The PDK used here is ASAP7 with modified .lib files: the timing, capacitance and power values were changed, while the .lef, .gds and wire RC files are unchanged. All results below are for the modified .lib, and differ from what the original PDK gives.

<file path="src/rtl/mem8b_pkg.sv">
// Shared widths and FSM state encoding for the 8-bit memory burst master.
package mem8b_pkg;

    localparam int ADDR_W = 8;
    localparam int DATA_W = 8;

    typedef enum logic [2:0] {
        IDLE,
        WR,
        RD_ISSUE,
        RD_CAPT,
        RD_HOLD
    } mem8b_state_e;

endpackage

</file>
<file path="src/rtl/mem8b_burst_ctr.sv">
// Loadable address / remaining-beat counter pair for one burst.
// The address wraps naturally at 2**ADDR_W; the beat count never goes below zero.
module mem8b_burst_ctr #(
    parameter int ADDR_W = mem8b_pkg::ADDR_W
) (
    input  logic              clk,
    input  logic              rst,
    input  logic              load,
    input  logic              step,
    input  logic [ADDR_W-1:0] load_addr,
    input  logic [7:0]        load_cnt,
    output logic [ADDR_W-1:0] addr_out,
    output logic              last
);

    logic [ADDR_W-1:0] addr_q;
    logic [7:0]        cnt_q;

    // Load at burst start, advance one beat per step
    always_ff @(posedge clk) begin
        if (rst) begin
            addr_q <= '0;
            cnt_q  <= '0;
        end else if (load) begin
            addr_q <= load_addr;
            cnt_q  <= load_cnt;
        end else if (step) begin
            addr_q <= addr_q + ADDR_W'(1);
            if (cnt_q != 8'd0) begin
                cnt_q <= cnt_q - 8'd1;
            end
        end
    end

    assign addr_out = addr_q;
    assign last     = (cnt_q == 8'd0);

endmodule

</file>
<file path="src/rtl/mem8b_burst_master.sv">
// Burst initiator for an 8-bit single-port memory (rw=1 read, rw=0 write).
//
// state    | meaning
// ---------+-------------------------------------------------------------
// IDLE     | waiting for a burst request, req_ready high
// WR       | committing write beats, one per cycle while wdata_valid
// RD_ISSUE | presenting the read address to the memory
// RD_CAPT  | memory data_out now valid, register it into rsp_data
// RD_HOLD  | rsp beat held stable until the consumer takes it
module mem8b_burst_master #(
    parameter int ADDR_W = mem8b_pkg::ADDR_W,
    parameter int DATA_W = mem8b_pkg::DATA_W
) (
    input  logic              clk,
    input  logic              rst,
    input  logic              req_valid,
    output logic              req_ready,
    input  logic              req_write,
    input  logic [ADDR_W-1:0] req_addr,
    input  logic [7:0]        req_len,
    input  logic              wdata_valid,
    input  logic [DATA_W-1:0] wdata,
    output logic              wdata_ready,
    output logic              rsp_valid,
    output logic [DATA_W-1:0] rsp_data,
    output logic              rsp_last,
    input  logic              rsp_ready,
    output logic              busy,
    output logic              mem_rw,
    output logic [ADDR_W-1:0] mem_add,
    output logic [DATA_W-1:0] mem_data_in,
    input  logic [DATA_W-1:0] mem_data_out
);

    import mem8b_pkg::*;

    mem8b_state_e      state, state_nx;
    logic              ctr_load;
    logic              ctr_step;
    logic              ctr_last;
    logic [ADDR_W-1:0] addr_q;

    mem8b_burst_ctr #(.ADDR_W(ADDR_W)) u_ctr (
        .clk       (clk),
        .rst       (rst),
        .load      (ctr_load),
        .step      (ctr_step),
        .load_addr (req_addr),
        .load_cnt  (req_len),
        .addr_out  (addr_q),
        .last      (ctr_last)
    );

    // State register
    always_ff @(posedge clk) begin
        if (rst) begin
            state <= IDLE;
        end else begin
            state <= state_nx;
        end
    end

    // Next state, counter control and memory-side strobes.
    // Write beats are gated by rst so a reset edge never commits a write.
    always_comb begin
        state_nx    = state;
        ctr_load    = 1'b0;
        ctr_step    = 1'b0;
        req_ready   = 1'b0;
        wdata_ready = 1'b0;
        mem_rw      = 1'b1;
        mem_data_in = '0;
        case (state)
            IDLE: begin
                req_ready = 1'b1;
                if (req_valid) begin
                    ctr_load = 1'b1;
                    state_nx = req_write ? WR : RD_ISSUE;
                end
            end
            WR: begin
                wdata_ready = !rst;
                mem_data_in = wdata;
                if (wdata_valid && !rst) begin
                    mem_rw   = 1'b0;
                    ctr_step = 1'b1;
                    if (ctr_last) begin
                        state_nx = IDLE;
                    end
                end
            end
            RD_ISSUE: state_nx = RD_CAPT;
            RD_CAPT:  state_nx = RD_HOLD;
            RD_HOLD: begin
                if (rsp_ready) begin
                    if (ctr_last) begin
                        state_nx = IDLE;
                    end else begin
                        ctr_step = 1'b1;
                        state_nx = RD_ISSUE;
                    end
                end
            end
            default: state_nx = IDLE;
        endcase
    end

    assign busy    = (state != IDLE);
    assign mem_add = addr_q;

    // Response register: data_out is only trusted in RD_CAPT, then held
    always_ff @(posedge clk) begin
        if (rst) begin
            rsp_valid <= 1'b0;
            rsp_data  <= '0;
            rsp_last  <= 1'b0;
        end else if (state == RD_CAPT) begin
            rsp_valid <= 1'b1;
            rsp_data  <= mem_data_out;
            rsp_last  <= ctr_last;
        end else if (state == RD_HOLD && rsp_ready) begin
            rsp_valid <= 1'b0;
        end
    end

endmodule

</file>
<file path="config.mk">
export PLATFORM = asap7
export DESIGN_NAME = mem8b_burst_master
export DESIGN_NICKNAME = d
export VERILOG_FILES = /design/src/rtl/mem8b_pkg.sv /design/src/rtl/mem8b_burst_ctr.sv /design/src/rtl/mem8b_burst_master.sv
export SDC_FILE = /design/constraint.sdc
export NUM_CORES = 1
export LEC_CHECK = 0
export BC_NLDM_LIB_FILES = /design/modified/asap7sc7p5t_AO_RVT_FF_nldm_211120.lib /design/modified/asap7sc7p5t_INVBUF_RVT_FF_nldm_220122.lib /design/modified/asap7sc7p5t_OA_RVT_FF_nldm_211120.lib /design/modified/asap7sc7p5t_SIMPLE_RVT_FF_nldm_211120.lib /design/modified/asap7sc7p5t_SEQ_RVT_FF_nldm_220123.lib
export BUFFER_PORTS_ARGS = -buffer_cell BUFx2_ASAP7_75t_R
export CAP_MARGIN = 20
export CORE_AREA = 1 1 9.5 7.6
export CORNER = BC
export DETAILED_ROUTE_END_ITERATION = 10
export DIE_AREA = 0 0 10.5 8.6
export GPL_TIMING_DRIVEN = 1
export MAX_ROUTING_LAYER = M5
export PLACE_DENSITY = 0.8
export SLEW_MARGIN = 10
export SYNTH_ARGS = -nofsm -noshare
export SYNTH_HDL_FRONTEND = slang
export SYNTH_SLANG_ARGS = --single-unit
</file>
<file path="constraint.sdc">
# times in ps, capacitances in fF
create_clock -name clk -period 180 [get_ports clk]
set_input_delay 0 -clock clk [delete_from_list [all_inputs] [get_ports clk]]
set_output_delay 0 -clock clk [all_outputs]
set_load 1 [all_outputs]
</file>
<file path="asap7_excerpts/config.mk">
# Some lines of asap7/config.mk
# A value set with ?= is a default, which the design's own settings replace.
export DONT_USE_CELLS          = *x1p*_ASAP7* *xp*_ASAP7*
export DONT_USE_CELLS          += SDF* ICG*
export IO_PLACER_H             ?= M4
export IO_PLACER_V             ?= M5
export PLACE_DENSITY ?= 0.60
export MIN_ROUTING_LAYER       ?= M2
export MIN_CLK_ROUTING_LAYER   ?= M4
export MAX_ROUTING_LAYER       ?= M7
</file>
<file path="asap7_excerpts/tech.lef">
# Some lines of asap7/lef/asap7_tech_1x_201209.lef
LAYER M1
  TYPE ROUTING ;
  DIRECTION VERTICAL ;
  PITCH 0.036 ;
  WIDTH 0.018 ;
END M1
LAYER M2
  TYPE ROUTING ;
  DIRECTION HORIZONTAL ;
  WIDTH 0.018 ;
  PITCH 0.045 0.036 ;
END M2
LAYER M3
  TYPE ROUTING ;
  DIRECTION VERTICAL ;
  PITCH 0.036 ;
  WIDTH 0.018 ;
END M3
LAYER M4
  TYPE ROUTING ;
  DIRECTION HORIZONTAL ;
  PITCH 0.048 ;
  WIDTH 0.024 ;
END M4
LAYER M5
  TYPE ROUTING ;
  DIRECTION VERTICAL ;
  PITCH 0.048 ;
  WIDTH 0.024 ;
END M5
LAYER M6
  TYPE ROUTING ;
  DIRECTION HORIZONTAL ;
  PITCH 0.064 ;
  WIDTH 0.032 ;
END M6
LAYER M7
  TYPE ROUTING ;
  DIRECTION VERTICAL ;
  PITCH 0.064 ;
  WIDTH 0.032 ;
  TYPE ROUTING ;
  DIRECTION VERTICAL ;
END M7
# Some lines of asap7/lef/asap7sc7p5t_28_R_1x_220121a.lef
SITE asap7sc7p5t
  CLASS CORE ;
  SIZE 0.054 BY 0.270 ;
END asap7sc7p5t
</file>
<file path="asap7_excerpts/setRC.tcl">
# Some lines of asap7/setRC.tcl
# kohm/um and fF/um, for estimates until the routed wires are extracted.
set_layer_rc -layer M2 -resistance 4.62311E-02 -capacitance 1.84542E-01
set_layer_rc -layer M3 -resistance 3.63251E-02 -capacitance 1.53955E-01
set_layer_rc -layer M4 -resistance 2.03083E-02 -capacitance 1.89434E-01
set_layer_rc -layer M5 -resistance 1.93005E-02 -capacitance 1.71593E-01
set_layer_rc -layer M6 -resistance 1.18619E-02 -capacitance 1.76146E-01
set_layer_rc -layer M7 -resistance 1.25311E-02 -capacitance 1.47030E-01
set_wire_rc -signal -resistance 3.23151E-02 -capacitance 1.73323E-01
set_wire_rc -clock -resistance 5.13971E-02 -capacitance 1.44549E-01
</file>
<file path="asap7_excerpts/modified/cells.lib">
/* modified .lib: these are not the original PDK's values */
/* Excerpt of the modified library that the flow read. It holds, for a selection of cell families,
   the type with the most total area after synthesis (run 1). Some cells of the worst setup path
   after synthesis (run 1) are included. Delay tables are given for some arcs of that path, cut to
   the rows and columns near its slews and loads. Where several tables fit an arc's edges, the
   slowest sets its delay; tables that set no delay on this path are left out. Further tables are
   examples, with their first few index points only. All files have the units and conditions of the
   first. Other cells, attributes and tables are omitted. */
/* /design/modified/asap7sc7p5t_AO_RVT_FF_nldm_211120.lib (modified) */
library (asap7sc7p5t_AO_RVT_FF_nldm_211120) {
  delay_model : table_lookup;
  capacitive_load_unit (1,ff);
  leakage_power_unit : "1pW";
  time_unit : "1ps";
  voltage_unit : "1V";
  nom_voltage : 0.77;
  lu_table_template (delay_template_7x7_x1) {
    variable_1 : input_net_transition;
    variable_2 : total_output_net_capacitance;
  }
  power_lut_template (power_template_7x7_x1) {
    variable_1 : input_transition_time;
    variable_2 : total_output_net_capacitance;
  }
  cell (AO21x1_ASAP7_75t_R) {
    area : 0.08748;
    leakage_power () {
      value : 95.1375;
    }
    pin (Y) {
      direction : output;
      function : "(A1 * A2) + (B)";
      internal_power () {
        related_pin : "B";
        when : "(!A1 * !A2)";
        rise_power (power_template_7x7_x1) {
          index_1 ("5, 10, 20");
          index_2 ("0.72, 1.44, 2.88");
          values ( \
            "0.129546, 0.13564, 0.140925", \
            "0.123325, 0.12834, 0.133811", \
            "0.119683, 0.124229, 0.130006" \
          );
        }
      }
    }
    pin (A1) {
      direction : input;
      capacitance : 0.936212;
    }
    pin (A2) {
      direction : input;
      capacitance : 0.957601;
    }
    pin (B) {
      direction : input;
      capacitance : 0.958039;
    }
  }
  cell (AO32x1_ASAP7_75t_R) {
    area : 0.11664;
    pin (Y) {
      direction : output;
      function : "(A1 * A2 * A3) + (B1 * B2)";
      timing () {
        related_pin : "B2";
        timing_sense : positive_unate;
        timing_type : combinational;
        when : "(A1 * A2 * !A3 * B1)";
        cell_fall (delay_template_7x7_x1) {
          index_1 ("10, 20, 40");
          index_2 ("1.44, 2.88");
          values ( \
            "19.1354, 22.2998", \
            "21.5377, 24.7177", \
            "26.053, 29.3444" \
          );
        }
      }
    }
    pin (A1) {
      direction : input;
      capacitance : 0.839459;
    }
    pin (A2) {
      direction : input;
      capacitance : 0.709303;
    }
    pin (A3) {
      direction : input;
      capacitance : 0.781346;
    }
    pin (B1) {
      direction : input;
      capacitance : 0.733723;
    }
    pin (B2) {
      direction : input;
      capacitance : 0.669064;
    }
  }
}
/* /design/modified/asap7sc7p5t_INVBUF_RVT_FF_nldm_220122.lib (modified) */
library (asap7sc7p5t_INVBUF_RVT_FF_nldm_211120) {
  lu_table_template (delay_template_7x7_x1) {
    variable_1 : input_net_transition;
    variable_2 : total_output_net_capacitance;
  }
  cell (BUFx2_ASAP7_75t_R) {
    area : 0.0729;
    leakage_power () {
      value : 83.4995;
    }
    pin (Y) {
      direction : output;
      function : "A";
    }
    pin (A) {
      direction : input;
      capacitance : 0.738614;
    }
  }
  cell (BUFx6f_ASAP7_75t_R) {
    area : 0.1458;
    pin (Y) {
      direction : output;
      function : "A";
      timing () {
        related_pin : "A";
        timing_sense : positive_unate;
        timing_type : combinational;
        cell_rise (delay_template_7x7_x1) {
          index_1 ("5, 10");
          index_2 ("2.88, 5.76, 11.52, 23.04, 46.08");
          values ( \
            "7.04315, 8.11333, 9.96395, 13.3629, 19.953", \
            "8.03578, 9.10054, 10.9351, 14.3327, 20.9005" \
          );
        }
      }
    }
    pin (A) {
      direction : input;
      capacitance : 1.70644;
    }
  }
  cell (INVx1_ASAP7_75t_R) {
    area : 0.04374;
    leakage_power () {
      value : 54.7952;
    }
    pin (Y) {
      direction : output;
      function : "!A";
      timing () {
        related_pin : "A";
        timing_sense : negative_unate;
        timing_type : combinational;
        cell_rise (delay_template_7x7_x1) {
          index_1 ("5, 10, 20");
          index_2 ("0.72, 1.44, 2.88");
          values ( \
            "4.16993, 5.75549, 8.86027", \
            "5.35659, 7.10565, 10.1964", \
            "7.03594, 9.35923, 13.0202" \
          );
        }
      }
    }
    pin (A) {
      direction : input;
      capacitance : 1.03241;
    }
  }
}
/* /design/modified/asap7sc7p5t_OA_RVT_FF_nldm_211120.lib (modified) */
library (asap7sc7p5t_OA_RVT_FF_nldm_211120) {
  lu_table_template (delay_template_7x7_x1) {
    variable_1 : input_net_transition;
    variable_2 : total_output_net_capacitance;
  }
  power_lut_template (power_template_7x7_x1) {
    variable_1 : input_transition_time;
    variable_2 : total_output_net_capacitance;
  }
  cell (OA211x2_ASAP7_75t_R) {
    area : 0.11664;
    leakage_power () {
      value : 119.758;
    }
    pin (Y) {
      direction : output;
      function : "(A1 * B * C) + (A2 * B * C)";
      timing () {
        related_pin : "B";
        timing_sense : positive_unate;
        timing_type : combinational;
        when : "(A1 * A2 * C)";
        cell_fall (delay_template_7x7_x1) {
          index_1 ("5, 10");
          index_2 ("1.44, 2.88");
          values ( \
            "20.4567, 22.7598", \
            "21.7236, 24.0241" \
          );
        }
      }
      internal_power () {
        related_pin : "C";
        when : "(!A1 * A2 * B)";
        rise_power (power_template_7x7_x1) {
          index_1 ("5, 10");
          index_2 ("1.44, 2.88");
          values ( \
            "0.290245, 0.297833", \
            "0.287554, 0.294884" \
          );
        }
      }
    }
    pin (A1) {
      direction : input;
      capacitance : 0.649399;
    }
    pin (A2) {
      direction : input;
      capacitance : 0.684503;
    }
    pin (B) {
      direction : input;
      capacitance : 0.52442;
    }
    pin (C) {
      direction : input;
      capacitance : 0.536713;
    }
  }
}
/* /design/modified/asap7sc7p5t_SIMPLE_RVT_FF_nldm_211120.lib (modified) */
library (asap7sc7p5t_SIMPLE_RVT_FF_nldm_250407) {
  lu_table_template (delay_template_7x7) {
    variable_1 : input_net_transition;
    variable_2 : total_output_net_capacitance;
  }
  cell (AND2x2_ASAP7_75t_R) {
    area : 0.08748;
    cell_leakage_power : 104.184;
    leakage_power () {
      value : 104.184;
    }
    pin (Y) {
      direction : output;
      function : "(A * B)";
    }
    pin (A) {
      direction : input;
      capacitance : 0.610769;
    }
    pin (B) {
      direction : input;
      capacitance : 0.623172;
    }
  }
  cell (AND4x2_ASAP7_75t_R) {
    area : 0.11664;
    pin (Y) {
      direction : output;
      function : "(A * B * C * D)";
      timing () {
        related_pin : "A";
        timing_sense : positive_unate;
        timing_type : combinational;
        cell_rise (delay_template_7x7) {
          index_1 ("5, 10");
          index_2 ("1.44, 2.88, 5.76");
          values ( \
            "16.6895, 18.9828, 22.7105", \
            "17.5129, 19.8036, 23.5315" \
          );
        }
      }
    }
    pin (A) {
      direction : input;
      capacitance : 0.709396;
    }
    pin (B) {
      direction : input;
      capacitance : 0.662733;
    }
    pin (C) {
      direction : input;
      capacitance : 0.660276;
    }
    pin (D) {
      direction : input;
      capacitance : 0.679426;
    }
  }
  cell (NAND2x1_ASAP7_75t_R) {
    area : 0.08748;
    cell_leakage_power : 71.5623;
    leakage_power () {
      value : 71.5623;
    }
    pin (Y) {
      direction : output;
      function : "(!A) + (!B)";
    }
    pin (A) {
      direction : input;
      capacitance : 1.26241;
    }
    pin (B) {
      direction : input;
      capacitance : 1.26424;
    }
  }
  cell (NAND3x2_ASAP7_75t_R) {
    area : 0.2916;
    pin (Y) {
      direction : output;
      function : "(!A) + (!B) + (!C)";
      timing () {
        related_pin : "B";
        timing_sense : negative_unate;
        timing_type : combinational;
        cell_fall (delay_template_7x7) {
          index_1 ("10, 20");
          index_2 ("5.76, 11.52");
          values ( \
            "10.8835, 16.0151", \
            "12.5432, 17.9008" \
          );
        }
      }
    }
    pin (A) {
      direction : input;
      capacitance : 3.38259;
    }
    pin (B) {
      direction : input;
      capacitance : 3.3005;
    }
    pin (C) {
      direction : input;
      capacitance : 3.06224;
    }
  }
  cell (NOR2x1_ASAP7_75t_R) {
    area : 0.08748;
    cell_leakage_power : 78.4427;
    leakage_power () {
      value : 78.4427;
    }
    pin (Y) {
      direction : output;
      function : "(!A * !B)";
      timing () {
        related_pin : "A";
        timing_sense : negative_unate;
        timing_type : combinational;
        cell_rise (delay_template_7x7) {
          index_1 ("5, 10, 20");
          index_2 ("0.72, 1.44, 2.88");
          values ( \
            "6.38392, 8.16131, 11.6376", \
            "7.53061, 9.36473, 12.8585", \
            "9.00791, 11.1947, 15.0768" \
          );
        }
      }
    }
    pin (A) {
      direction : input;
      capacitance : 1.38359;
    }
    pin (B) {
      direction : input;
      capacitance : 1.40232;
    }
  }
  cell (OR3x1_ASAP7_75t_R) {
    area : 0.08748;
    cell_leakage_power : 64.0699;
    leakage_power () {
      value : 64.0699;
    }
    pin (Y) {
      direction : output;
      function : "(A) + (B) + (C)";
      timing () {
        related_pin : "A";
        timing_sense : positive_unate;
        timing_type : combinational;
        cell_rise (delay_template_7x7) {
          index_1 ("5, 10");
          index_2 ("0.72, 1.44");
          values ( \
            "6.29088, 7.60164", \
            "7.17709, 8.4895" \
          );
        }
      }
    }
    pin (A) {
      direction : input;
      capacitance : 0.797508;
    }
    pin (B) {
      direction : input;
      capacitance : 0.748088;
    }
    pin (C) {
      direction : input;
      capacitance : 0.788447;
    }
  }
}
/* /design/modified/asap7sc7p5t_SEQ_RVT_FF_nldm_220123.lib (modified) */
library (asap7sc7p5t_SEQ_RVT_FF_nldm_220123) {
  lu_table_template (delay_template_7x7) {
    variable_1 : input_net_transition;
    variable_2 : total_output_net_capacitance;
  }
  power_lut_template (passive_power_template_7x1) {
    variable_1 : input_transition_time;
  }
  cell (DFFHQNx1_ASAP7_75t_R) {
    area : 0.2916;
    leakage_power () {
      value : 134.121;
    }
    pin (QN) {
      direction : output;
      function : "IQN";
      timing () {
        related_pin : "CLK";
        timing_sense : non_unate;
        timing_type : rising_edge;
        cell_rise (delay_template_7x7) {
          index_1 ("5, 10");
          index_2 ("1.44, 2.88");
          values ( \
            "19.2848, 22.1171", \
            "20.082, 22.9175" \
          );
        }
      }
    }
    pin (CLK) {
      direction : input;
      capacitance : 0.54811;
      internal_power () {
        when : "(!D * !QN)";
        fall_power (passive_power_template_7x1) {
          index_1 ("5, 10, 20");
          values ( \
            "0.744537, 0.738527, 0.733178" \
          );
        }
      }
    }
    pin (D) {
      direction : input;
      capacitance : 0.652417;
    }
    ff (IQN,IQNN) {
      clocked_on : "CLK";
      next_state : "!D";
    }
  }
}
</file>
# results with the modified .lib
# After elaboration in Yosys (flattened, before gate mapping)

Cells that the tools add are included.
W data, S select, Z words.

Bits in registers: 29
Latch bits: 0
Bits in writable memories: 0
ROM bits: 0
Bits of input ports: 38
Output and inout bits: 30
Logic and storage cells: 53
Memories kept: 0

Add/subtract/negate cells: 2
Multipliers: 0
Div/mod/pow operators: 0
$lt $le $gt $ge: 0
Eq/ne operators: 8
Shift-type cells: 0
Multiplexer cells: 25
Bitwise operators: 0
Reduce and logical (&&, ||, !) cells: 12

Operators by type and width:

| operator              | number |
|---|---|
| $mux W8               | 6 |
| $pmux W3 S5           | 1 |
| $mux W3               | 4 |
| $mux W1               | 11 |
| $add A8 B1 Y8 const B | 1 |
| $logic_not A8 Y1      | 1 |
| $ne A2 B2 Y1 const B  | 4 |
| $reduce_bool A8 Y1    | 1 |
| $sub A8 B1 Y8 const B | 1 |
| $eq A3 B2 Y1 const B  | 2 |
| $reduce_bool A2 Y1    | 3 |
| $mux W2               | 2 |
| $reduce_and A4 Y1     | 1 |
| $eq A3 B1 Y1 const B  | 1 |
| $eq A3 B3 Y1 const B  | 1 |
| $logic_not A3 Y1      | 1 |
| $reduce_bool A3 Y1    | 1 |
| $logic_and A1 B1 Y1   | 2 |
| $pmux W1 S2           | 1 |
| $reduce_and A2 Y1     | 1 |
| $logic_not A1 Y1      | 1 |

# Logic depth before layout (Yosys ltp)

Gate-level depths: netlist (run 1).

Depth in word-level cells: 6
Gate-level depth with buffers: 8
Depth with buffers taken out: 5

# By module

A second synthesis (run 1) with hierarchy kept.

Cell total of the unflattened synthesis: 215
Area, all modules: 26.025 µm²

Modules (own cells, without submodules):

| module             | times used | cells an instance | area an instance (µm²) | seq. area each (µm²) |
|---|---|---|---|---|
| mem8b_burst_ctr    | 1          | 125               | 15.017                 | 4.666 |
| mem8b_burst_master | 1          | 90                | 11.008                 | 3.791 |

# Worst setup path before layout (run 1)

No wires, ideal clock.

Kind: register to register
Start: register u_ctr.cnt_q[0]
End: register u_ctr.addr_q[0] (netlist: u_ctr.addr_out[0])
Library setup time: 4.3 ps
Arrival time: 129.9 ps
Required time: 175.7 ps
Setup slack: 45.8 ps
Stages on the path, launching flop included: 9
Buffers on the path: 3
Clock period less this slack: 134.2 ps
Cells stage by stage: DFFHQNx1 > BUFx6f > AND4x2 > BUFx6f > NAND3x2 > AO32x1 > BUFx6f > AO21x1 > OA211x2

Longest elaborated chain between the ends: 5

Ends and longest elaborated chain:

| item                         | RTL line                 | RTL |
|---|---|---|
| start, declared              | mem8b_burst_ctr.sv:17    | `logic [7:0] cnt_q;` |
| start signal, assigned       | mem8b_burst_ctr.sv:26    | `cnt_q <= load_cnt;` |
| start signal, assigned       | mem8b_burst_ctr.sv:30    | `cnt_q <= cnt_q - 8'd1;` |
| $logic_not A8 Y1             | mem8b_burst_ctr.sv:36    | `assign last = (cnt_q == 8'd0);` |
| $mux W1                      | mem8b_burst_master.sv:96 | `if (ctr_last) begin` |
| $mux W1                      | mem8b_burst_master.sv:95 | `if (rsp_ready) begin` |
| $pmux W1 S2                  | mem8b_burst_master.sv:73 | `case (state)` |
| $reduce_bool A2 Y1 (no line) | -                        |  |
| end signal, assigned         | mem8b_burst_ctr.sv:25    | `addr_q <= load_addr;` |
| end signal, assigned         | mem8b_burst_ctr.sv:28    | `addr_q <= addr_q + ADDR_W'(1);` |
| end, declared                | mem8b_burst_ctr.sv:16    | `logic [ADDR_W-1:0] addr_q;` |

Every way passes these cells.
A chain may end at the register's enable or synchronous reset.

# Worst setup path after layout (run 1)

Start: register u_ctr.cnt_q[0]
End: register u_ctr.cnt_q[7]

Longest elaborated chain between the ends: 6
Elaborated cells on any way between the ends: 12
Those cells by class: add/sub (1); mux (6); reduce/logical (5)

Ends and longest elaborated chain:

| item |
|---|
| parallel branches: the longest is 6 deep, another holds $sub A8 B1 Y8 |

Parallel ways; which one is timed is not known. The select of a mux whose other input is x is not followed.

# The excerpt's cells in the synthesized netlist (run 1)

Instances and area:

| cell type        | number | total area (µm²) |
|---|---|---|
| DFFHQNx1         | 29     | 8.456 |
| AO21x1           | 22     | 1.925 |
| AO32x1           | 14     | 1.633 |
| OA211x2          | 14     | 1.633 |
| NAND2x1          | 18     | 1.575 |
| AND2x2           | 17     | 1.487 |
| NOR2x1           | 16     | 1.400 |
| INVx1            | 28     | 1.225 |
| OR3x1            | 13     | 1.137 |
| BUFx2            | 13     | 0.948 |
| BUFx6f           | 4      | 0.583 |
| NAND3x2          | 1      | 0.292 |
| AND4x2           | 1      | 0.117 |
| other types (18) | 40     | 4.578 |
| total            | 230    | 26.988 |

# Cell delays on the worst setup path before layout (run 1)

No wires, ideal clock.

Kind: register to register
Clock arrival at the launching flip-flop: 0.0 ps

Arc by arc:

| cell type | pins      | edges        | input slew (ps) | fanout | load (fF) | cell delay (ps) | output arrival (ps) |
|---|---|---|---|---|---|---|---|
| DFFHQNx1  | CLK to QN | rise to rise | 0.0             | 1      | 1.71      | 19.0            | 19.0 |
| BUFx6f    | A to Y    | rise to rise | 9.9             | 6      | 7.33      | 9.6             | 28.6 |
| AND4x2    | A to Y    | rise to rise | 6.8             | 1      | 1.71      | 17.4            | 46.0 |
| BUFx6f    | A to Y    | rise to rise | 8.9             | 10     | 12.59     | 11.0            | 57.0 |
| NAND3x2   | B to Y    | rise to fall | 10.1            | 6      | 5.90      | 11.0            | 68.1 |
| AO32x1    | B2 to Y   | fall to fall | 19.2            | 1      | 1.70      | 21.9            | 90.0 |
| BUFx6f    | A to Y    | fall to fall | 10.3            | 9      | 7.36      | 10.0            | 100.0 |
| AO21x1    | A1 to Y   | fall to fall | 6.1             | 1      | 0.52      | 10.8            | 110.7 |
| OA211x2   | B to Y    | fall to fall | 4.9             | 1      | 0.65      | 19.2            | 129.9 |

Arrival time: 129.9 ps
Required time: 175.7 ps
Setup slack: 45.8 ps

# results with the modified .lib
==> results.ini, run 1 <==
[placed_design]
numPortBuffers=67
pre_cts_slack_ps=29.8
gp_congestion=0.579
hpwl_um=432

[setup_path]
rr_endpoint=u_ctr.cnt_q[7]
cp_max_fo=10
r2r_cells=6
worstSetupPathType=flip-flop to flip-flop
r2r_slack_ps=29
crit_required_ps=199
reg2reg_from=u_ctr.cnt_q[0]
endpoint_kind=flip-flop
worstSetupStartpointType=flip-flop
worst_ep_arrival_time_ps=170

[clock_tree]
h-tree-depth=2
path_clk_slew_ps=16
cts_resized=0
numCtsBuffers=5
clk_latency_ps=25
clk_path_buf_depth=2
clock-sinks=29
cts_tree=done
root_buffer=BUFx2

[sta]
min_period_over_period_pct=84.1
maxSlewViolCount=0
final_hold_viol_count=0
post-route-min-period_ps=151
fmax_ghz=6.60
slew_headroom_pct=72.6
tightestPinTransition_ps=87.8
setup_tns_ps=0
rsz0062_at_grt=false
clock_skew_ps=2.36
report.final.setup_viol=0
setup_ws_ps=28.6

[hold_path]
holdPathStages=3
worstHoldStart=req_len[1]
hold_end=u_ctr.cnt_q[1]
holdCritPathClass=input pin to flip-flop

[run_status]
outcome=finished, final reports clean

[power]
p_switching_mw=0.528
p_sw_share_pct=39.8
power_density_nw_per_um2=38500
pwr-share-clk_pct=17.2
p_int_mw=0.799
combPwrFrac_pct=53.4
vdd_drop_max_v=0.00914
p_seq_share_pct=29.4
leakage_nw=22.0

[cells_and_area]
drive_gt1_share_pct=46.2
diodes=0
nets=349
area_growth_pct=27.6

[global_route]
grt_use_total_pct=10.7
grt_pass1_wl_um=990
grt_max_degree=26
gr-total-overflow=0
grt_pass1_vias=2258

[detailed_routing]
dr.pass1.iters=4
drc=0
ant_nets=0
wl_per_cell_um=1.62
routed_wl_um=584
avgViaCountPerCell=6.58
num_vias=2369
drt_iter0_drc=65

[floorplan]
rows=24
die_area_um2=90.3
ioPinCount=68
die_h_um=8.60
die_x_um=10.5
initial_core_util_pct=49.4
core-area_um2=54.6

[logic_synthesis]
synth.avg_cell_area_um2=0.117
synth_fp_nets=268
ys.flop_type=DFFHQNx1
ys_types=31
ys_seq_area_share_pct=31.3
syn_area_um2=27.0
async_reset_ff_share_pct=0
ys_ff_latch=29
syn_inst=230
yosys_warnings=1

[job]
maxCapViolations=0

## synthesized netlist by cell type, types with 2 or more instances
cell type | count | area [um2]
DFFHQNx1 | 29 | 8.46
INVx1 | 28 | 1.22
AO21x1 | 22 | 1.92
NAND2x1 | 18 | 1.57
AND2x2 | 17 | 1.49
NOR2x1 | 16 | 1.40
AO32x1 | 14 | 1.63
OA211x2 | 14 | 1.63
BUFx2 | 13 | 0.948
OR3x1 | 13 | 1.14
AND3x1 | 10 | 0.875
AOI21x1 | 8 | 0.933
OA21x2 | 5 | 0.510
BUFx6f | 4 | 0.583
AND4x1 | 2 | 0.204
OR2x2 | 2 | 0.175
## routing by layer
| layer | global-route usage (%) | wire, um | vias up |
|---|---|---|---|
| M4 | 2.48 | 66 | 40 |
| M2 | 19.7 | 227 | 1185 |
| M5 | 3.70 | 32 | 0 |
| M3 | 14.4 | 256 | 183 |
| M1 | - | - | 961 |
| M6 | - | 0 | 0 |
| M7 | - | 0 | - |
## cells by family after synthesis
family,share of synthesized area [%]
AOI/OAI and AO/OA,28.5
and+or+nand+nor,29.7
DFF,31.3
buffers and inverters,10.5
## sequential cells by signal (all words and copies together), names as in the netlist
register	flops
u_ctr.addr_out	8
state	3
rsp_valid	1
u_ctr.cnt_q	8
rsp_data	8
rsp_last	1
## worst max-delay path: stages, from the launching register on
cell	delay, ps
DFFHQNx1	31
AND4x2	35
NAND3x2	15
AO32x1	28
BUFx3	14
OR2x4	14
AOI21x1	6
## power groups by stage
| stage | logic (mW) | clock network (mW) | registers, mW |
|---|---|---|---|
| 2_1_floorplan | 0.663 | 0 | 0.378 |
| 3_3_place_gp | 0.694 | 0 | 0.398 |
| 3_5_place_dp | 0.694 | 0 | 0.398 |
| 4_1_cts | 0.706 | 0.231 | 0.389 |
| 5_1_grt | 0.735 | 0.238 | 0.394 |
| 6_report | 0.708 | 0.228 | 0.390 |
## area by class of cell
class                      count  area (um2)
tap                           48        1.40
clock inverter                 1      0.0437
timing repair buffer          92        6.78
multi-input combinational    155        15.7
fill                         320        20.2
sequential                    29        8.46
clock buffer                   7       0.831
inverter                      28        1.22
## worst max-delay path by stage
stage | slack, ps | start | endpoint
floorplan | 46 | u_ctr.cnt_q[0] | u_ctr.addr_out[0]
global placement | 31 | state[2] | u_ctr.cnt_q[5]
detailed placement | 30 | u_ctr.cnt_q[0] | u_ctr.cnt_q[7]
CTS | 30 | u_ctr.cnt_q[0] | u_ctr.cnt_q[7]
global route | 26 | u_ctr.cnt_q[0] | u_ctr.cnt_q[7]
finish | 29 | u_ctr.cnt_q[0] | u_ctr.cnt_q[7]
## metrics by stage
step | cells | hold slack (ps) | power (mW) | instance area [um2] | util, %
6_report | 360 | 0.493 | 1.33 | 34.4 | 63.1
5_1_grt | 360 | 0.142 | 1.37 | 34.4 | 63.1
4_1_cts | 358 | 0.125 | 1.33 | 34.3 | 62.8
3_5_place_dp | 332 | 18.5 | 1.09 | 32.1 | 58.8
3_3_place_gp | 332 | 18.4 | 1.09 | 32.1 | 58.8
2_1_floorplan | 230 | 8.53 | 1.04 | 27.0 | -
## layout by cell type (no fill, tap or decap), types with 2 or more instances in the layout
| cell | count |
|---|---|
| AO32x1 | 14 |
| DFFHQNx1 | 29 |
| BUFx3 | 5 |
| OA211x2 | 14 |
| AND2x2 | 17 |
| OR2x2 | 2 |
| NAND2x1 | 18 |
| NOR2x1 | 16 |
| BUFx2 | 92 |
| OA21x2 | 5 |
| AOI21x1 | 8 |
| OR3x1 | 13 |
| AO21x1 | 22 |
| AND4x1 | 2 |
| AND3x1 | 10 |
| INVx1 | 29 |
## timing repair
action | 4_1_cts | 5_1_grt
hold endpoints to repair | 10 | 2
setup buffers | 0 | 0
hold buffers | 18 | 2
Power figures use the tool's default switching activity.
==> run 2, diff against run 1 <==
==> constraint.sdc (replaced) <==
# times in ps, capacitances in fF
create_clock -name clk -period 150 [get_ports clk]
set_input_delay 0 -clock clk [delete_from_list [all_inputs] [get_ports clk]]
set_output_delay 0 -clock clk [all_outputs]
set_load 1 [all_outputs]
# results with the modified .lib
==> results.ini, run 2 (synthesized netlist as in run 1, its figures left out) <==
[clock_tree]
cts_resized=0  ; unchanged
root_buffer=BUFx2
numCtsBuffers=5  ; unchanged
clk_latency_ps=24  ; about the same
clk_path_buf_depth=2  ; unchanged
clock-sinks=29  ; unchanged
h-tree-depth=2  ; unchanged
hold_buffers=17  ; -1
cts_tree=done
path_clk_slew_ps=16  ; about the same
postCtsSetupRepairBufs=0  ; unchanged

[cells_and_area]
diodes=0  ; unchanged
area_growth_pct=29.8
design_area_um2=35.0  ; +1.7%
final_common_cell=BUFx2
finish.utilization_pct=64.2  ; +1.1 points
drive_gt1_share_pct=47.2  ; +1.0 points
mostFrequentLayoutCells=BUFx2, INVx1, DFFHQNx1
nets=355  ; +1.7%

[setup_path]
startpoint=state[2]
worst_ep_arrival_time_ps=160  ; -10 ps
critPathCapture=u_ctr.cnt_q[4]
worstSetupStartpointType=flip-flop
worstSetupPathType=flip-flop to flip-flop
endpoint_kind=flip-flop
reg2reg_from=state[2]
crit_required_ps=171  ; -28 ps
rr_endpoint=u_ctr.cnt_q[4]
cp_max_fo=11  ; +1
r2r_cells=5  ; -1
r2r_slack_ps=11  ; -18 ps

[power]
vdd_drop_max_v=0.0146  ; +60%
combPwrFrac_pct=55.0  ; +1.6 points
pwr-share-clk_pct=16.7  ; -0.5 points
p_seq_share_pct=28.3  ; -1.1 points
p_switching_mw=0.640  ; +21%
leakage_nw=22.7  ; +3.3%
power_density_nw_per_um2=46500  ; +21%
p_sw_share_pct=39.3  ; -0.47 points
p_int_mw=0.988  ; +24%

[sta]
hold_ws_ps=0.156  ; -0.337 ps
setup_tns_ps=0  ; unchanged
report.final.setup_viol=0  ; unchanged
final_hold_viol_count=0  ; unchanged
maxSlewViolCount=0  ; unchanged
tightestPinTransition_ps=50.9  ; -36.9 ps
min_period_over_period_pct=92.8  ; +8.7 points
slew_headroom_pct=84.1  ; +12 points
clock_skew_ps=2.70  ; +0.341 ps
post-route-min-period_ps=139  ; -12.2 ps
fmax_ghz=7.18  ; +8.8%
rsz0062_at_grt=false

[floorplan]
initial_core_util_pct=49.4  ; unchanged
rows=24  ; unchanged
die_x_um=10.5  ; unchanged
ioPinCount=68  ; unchanged
core-area_um2=54.6  ; unchanged
die_area_um2=90.3  ; unchanged
die_h_um=8.60  ; unchanged

[detailed_routing]
drt_iter0_drc=37  ; -43%
dr.pass1.iters=4  ; unchanged
wl_per_cell_um=1.60  ; -1.3%
route.m4.wl_um=55  ; -17%
m2Wirelength_um=241  ; +6.2%
routed_wl_um=586  ; +0.34%
ant_nets=0  ; unchanged
drc=0  ; unchanged
num_vias=2378  ; +0.38%
avgViaCountPerCell=6.50  ; -1.3%
wl_m3_um=261  ; +2.0%

[hold_path]
holdCritPathClass=input pin to flip-flop

[global_route]
grt_pass1_wl_um=958  ; -3.2%
gr-total-overflow=0  ; unchanged
grt_max_degree=26  ; unchanged
grt_use_total_pct=10.4  ; -0.27 points
grt_pass1_vias=2157  ; -4.5%

[placed_design]
gp_congestion=0.606  ; +4.7%
postPlaceCellArea_um2=32.8  ; +2.1%
hpwl_um=442  ; +2.3%
numPortBuffers=67  ; unchanged

[run_status]
outcome=finished, final reports clean

[job]
maxCapViolations=0  ; unchanged

-- run 2: cell count changes in the layout (fill, tap and decap cells not counted), sizes merged --
| cell | delta |
|---|---|
| BUF | +6 |
-- run 2: cell type report --
cell class                 count  area, um2
multi-input combinational    155       15.7
sequential                    29       8.46
fill                         312       19.6
timing repair buffer          98       7.38
clock inverter                 1     0.0437
clock buffer                   7      0.831
tap                           48       1.40
inverter                      28       1.22
-- run 2: how the worst min path moves through the flow --
stage | start | slack, ps | depth (start not counted) | endpoint
2_1_floorplan | req_len[0] | 9 | 2 | u_ctr.cnt_q[0]
3_3_place_gp | mem_data_out[4] | 18 | 2 | rsp_data[4]
3_5_place_dp | mem_data_out[4] | 18 | 2 | rsp_data[4]
4_1_cts | mem_data_out[2] | 0.2 | 3 | rsp_data[2]
5_1_grt | mem_data_out[2] | 0.1 | 3 | rsp_data[2]
6_report | req_addr[6] | 0.2 | 4 | u_ctr.addr_out[6]
-- run 2: power groups by stage --
stage               clock network, mW  registers, mW  logic (mW)
finish                          0.272          0.460       0.896
global route                    0.282          0.465       0.924
global placement                    0          0.470       0.875
floorplan                           0          0.453       0.796
detailed placement                  0          0.471       0.879
CTS                             0.274          0.460       0.893
-- run 2: stage by stage --
stage | cells | power (mW) | worst slack (ps)
2_1_floorplan | 230 | 1.25 | 15.8
6_report | 366 | 1.63 | 10.8
3_3_place_gp | 339 | 1.34 | 14.8
4_1_cts | 364 | 1.63 | 12.4
5_1_grt | 366 | 1.67 | 7.25
3_5_place_dp | 339 | 1.35 | 13.2
-- run 2: per-layer routing --
layer  up-vias  global-route usage (%)  part of all wire [%]
M4          37                    2.43                   9.4
M6           0                       -                     0
M3         157                    14.2                    45
M2        1211                    19.4                    41
M7           -                       -                     0
M1         973                       -                     -
M5           0                    3.19                   4.8
-- run 2: critical path, stage by stage (launching register included) --
cell and delay, ps:
DFFHQNx1 34, INVx1 11, AND4x1 19, AOI21x1 28, NOR2x2 22, AO32x1 19
==> run 3, diff against run 2 <==
==> constraint.sdc (replaced) <==
# times in ps, capacitances in fF
create_clock -name clk -period 130 [get_ports clk]
set_input_delay 0 -clock clk [delete_from_list [all_inputs] [get_ports clk]]
set_output_delay 0 -clock clk [all_outputs]
set_load 1 [all_outputs]
# results with the modified .lib
==> results.ini, run 3 (synthesized netlist as in run 1, its figures left out) <==
[global_route]
gr-total-overflow=0  ; unchanged
top_usage_layer=M2
grt_max_degree=25  ; -3.8%
grt_use_m2_pct=19.0  ; -0.41 points
grt_pass1_wl_um=989  ; +3.2%
grt_use_total_pct=10.8  ; +0.35 points
grt_pass1_vias=2213  ; +2.6%
grtUsagem3_pct=15.3  ; +1.2 points
use_m4_pct=3.38  ; +0.95 points

[detailed_routing]
dr.pass1.iters=3  ; -1
num_vias=2413  ; +1.5%
drc=0  ; unchanged
drt_iter0_drc=34  ; -8.1%
ant_nets=0  ; unchanged
avgViaCountPerCell=6.37  ; -2.0%
wl_per_cell_um=1.61  ; +0.36%
routed_wl_um=609  ; +3.9%

[power]
p_seq_share_pct=26.9  ; -1.4 points
p_sw_share_pct=39.6  ; +0.26 points
combPwrFrac_pct=61.2  ; +6.2 points
p_switching_mw=0.741  ; +16%
power_density_nw_per_um2=52200  ; +12%
leakage_nw=23.8  ; +4.9%
p_int_mw=1.13  ; +15%
pwr-share-clk_pct=11.9  ; -4.8 points
vdd_drop_max_v=0.0125  ; -14%
power_mw=1.87  ; +15%

[sta]
post-route-min-period_ps=125  ; -14.6 ps
maxSlewViolCount=0  ; unchanged
final_hold_viol_count=0  ; unchanged
slew_headroom_pct=86.1  ; +2.0 points
report.final.setup_viol=0  ; unchanged
hold_ws_ps=1.03  ; +0.875 ps
setup_tns_ps=0  ; unchanged
rsz0062_at_grt=false
clock_skew_ps=1.86  ; -0.834 ps
fmax_ghz=8.03  ; +12%
setup_ws_ps=5.41  ; -5.36 ps
tightestPinTransition_ps=44.4  ; -6.50 ps
min_period_over_period_pct=95.8  ; +3.0 points

[run_status]
outcome=finished, final reports clean

[setup_path]
startpoint=state[2]
r2r_cells=7  ; +2
worstSetupStartpointType=flip-flop
endpoint_kind=flip-flop
r2r_slack_ps=5  ; -5 ps
crit_required_ps=151  ; -20 ps
worst_ep_arrival_time_ps=146  ; -14 ps
reg2reg_from=state[2]
worstSetupPathType=flip-flop to flip-flop
cp_max_fo=8  ; -3

[clock_tree]
cts_tree=done
h-tree-depth=2  ; unchanged
root_buffer=BUFx2
path_clk_slew_ps=14  ; -2 ps
clk_path_buf_depth=2  ; unchanged
clock-sinks=29  ; unchanged
numCtsBuffers=5  ; unchanged
cts_resized=0  ; unchanged
clk_latency_ps=23  ; about the same

[floorplan]
die_h_um=8.60  ; unchanged
initial_core_util_pct=49.4  ; unchanged
rows=24  ; unchanged
die_x_um=10.5  ; unchanged
ioPinCount=68  ; unchanged
core-area_um2=54.6  ; unchanged
die_area_um2=90.3  ; unchanged

[cells_and_area]
multi_input_area_um2=15.7  ; unchanged
nets=368  ; +3.7%
diodes=0  ; unchanged
final_common_cell=BUFx2
seq_area_um2=8.46  ; unchanged
mostFrequentLayoutCells=BUFx2, INVx1, DFFHQNx1
finish.utilization_pct=65.8  ; +1.6 points
area_growth_pct=33.1
drive_gt1_share_pct=48.9  ; +1.8 points
nFillCells=312  ; unchanged

[job]
maxCapViolations=0  ; unchanged

[hold_path]
holdCritPathClass=input pin to flip-flop
holdPathStages=4  ; unchanged
worstHoldStart=req_addr[6]

[placed_design]
gp_congestion=0.593  ; -2.2%
pre_cts_slack_ps=2.62  ; -10.6 ps
hpwl_um=473  ; +7.0%
numPortBuffers=67  ; unchanged

[run 3: changes by cell type in the layout (fill, tap and decap cells not counted)]
cell     change
BUFx3       +15
BUFx2        -2
BUFx16f      -1
INVx1        +1
[run 3: metrics by stage]
step | cell area [um2] | std cells
6_report | 35.9 | 379
5_1_grt | 35.9 | 379
4_1_cts | 35.2 | 370
3_5_place_dp | 33.9 | 353
3_3_place_gp | 33.9 | 353
2_1_floorplan | 27.0 | 230
[run 3: power by group through the flow]
stage	sequential [mW]	combinational (mW)	clock, mW
final	0.504	1.15	0.223
after global routing	0.507	1.19	0.237
after CTS	0.504	1.13	0.226
after detailed placement	0.516	1.12	0
after global placement	0.515	1.12	0
after floorplan	0.523	0.919	0
[run 3: final cells by class]
class                   instances  area share, %
multi-input cells             155           43.7
flip-flops and latches         29           23.5
clock inverters                 2          0.244
repair buffers                111           23.8
clock buffers                   6           1.42
inverters                      28           3.41
well taps                      48           3.90
[run 3: timing repair]
action / in CTS / in global routing
hold buffers: 9 / 8
setup buffers: 0 / 1
endpoints found under the hold margin: 9 / 8
endpoints found under the setup margin: 0 / 6
[run 3: final timing paths]
kind                        to
max          u_ctr.addr_out[4]
min          u_ctr.addr_out[6]
max reg2reg  u_ctr.addr_out[4]
min reg2reg          rsp_valid
[run 3: metal layers]
metal	part of all wire [%]	wire, um
M3	44	270
M2	38	234
M7	0	0
M6	0	0
M5	3.9	24
M4	13	80
[run 3: worst max-delay path, cell delays in order, from the launching register on]
cell      delay, ps
DFFHQNx1         28
INVx1            10
AND4x1           24
BUFx3            12
AOI22x1           7
BUFx6f           10
AO21x1           13
AO32x1           17
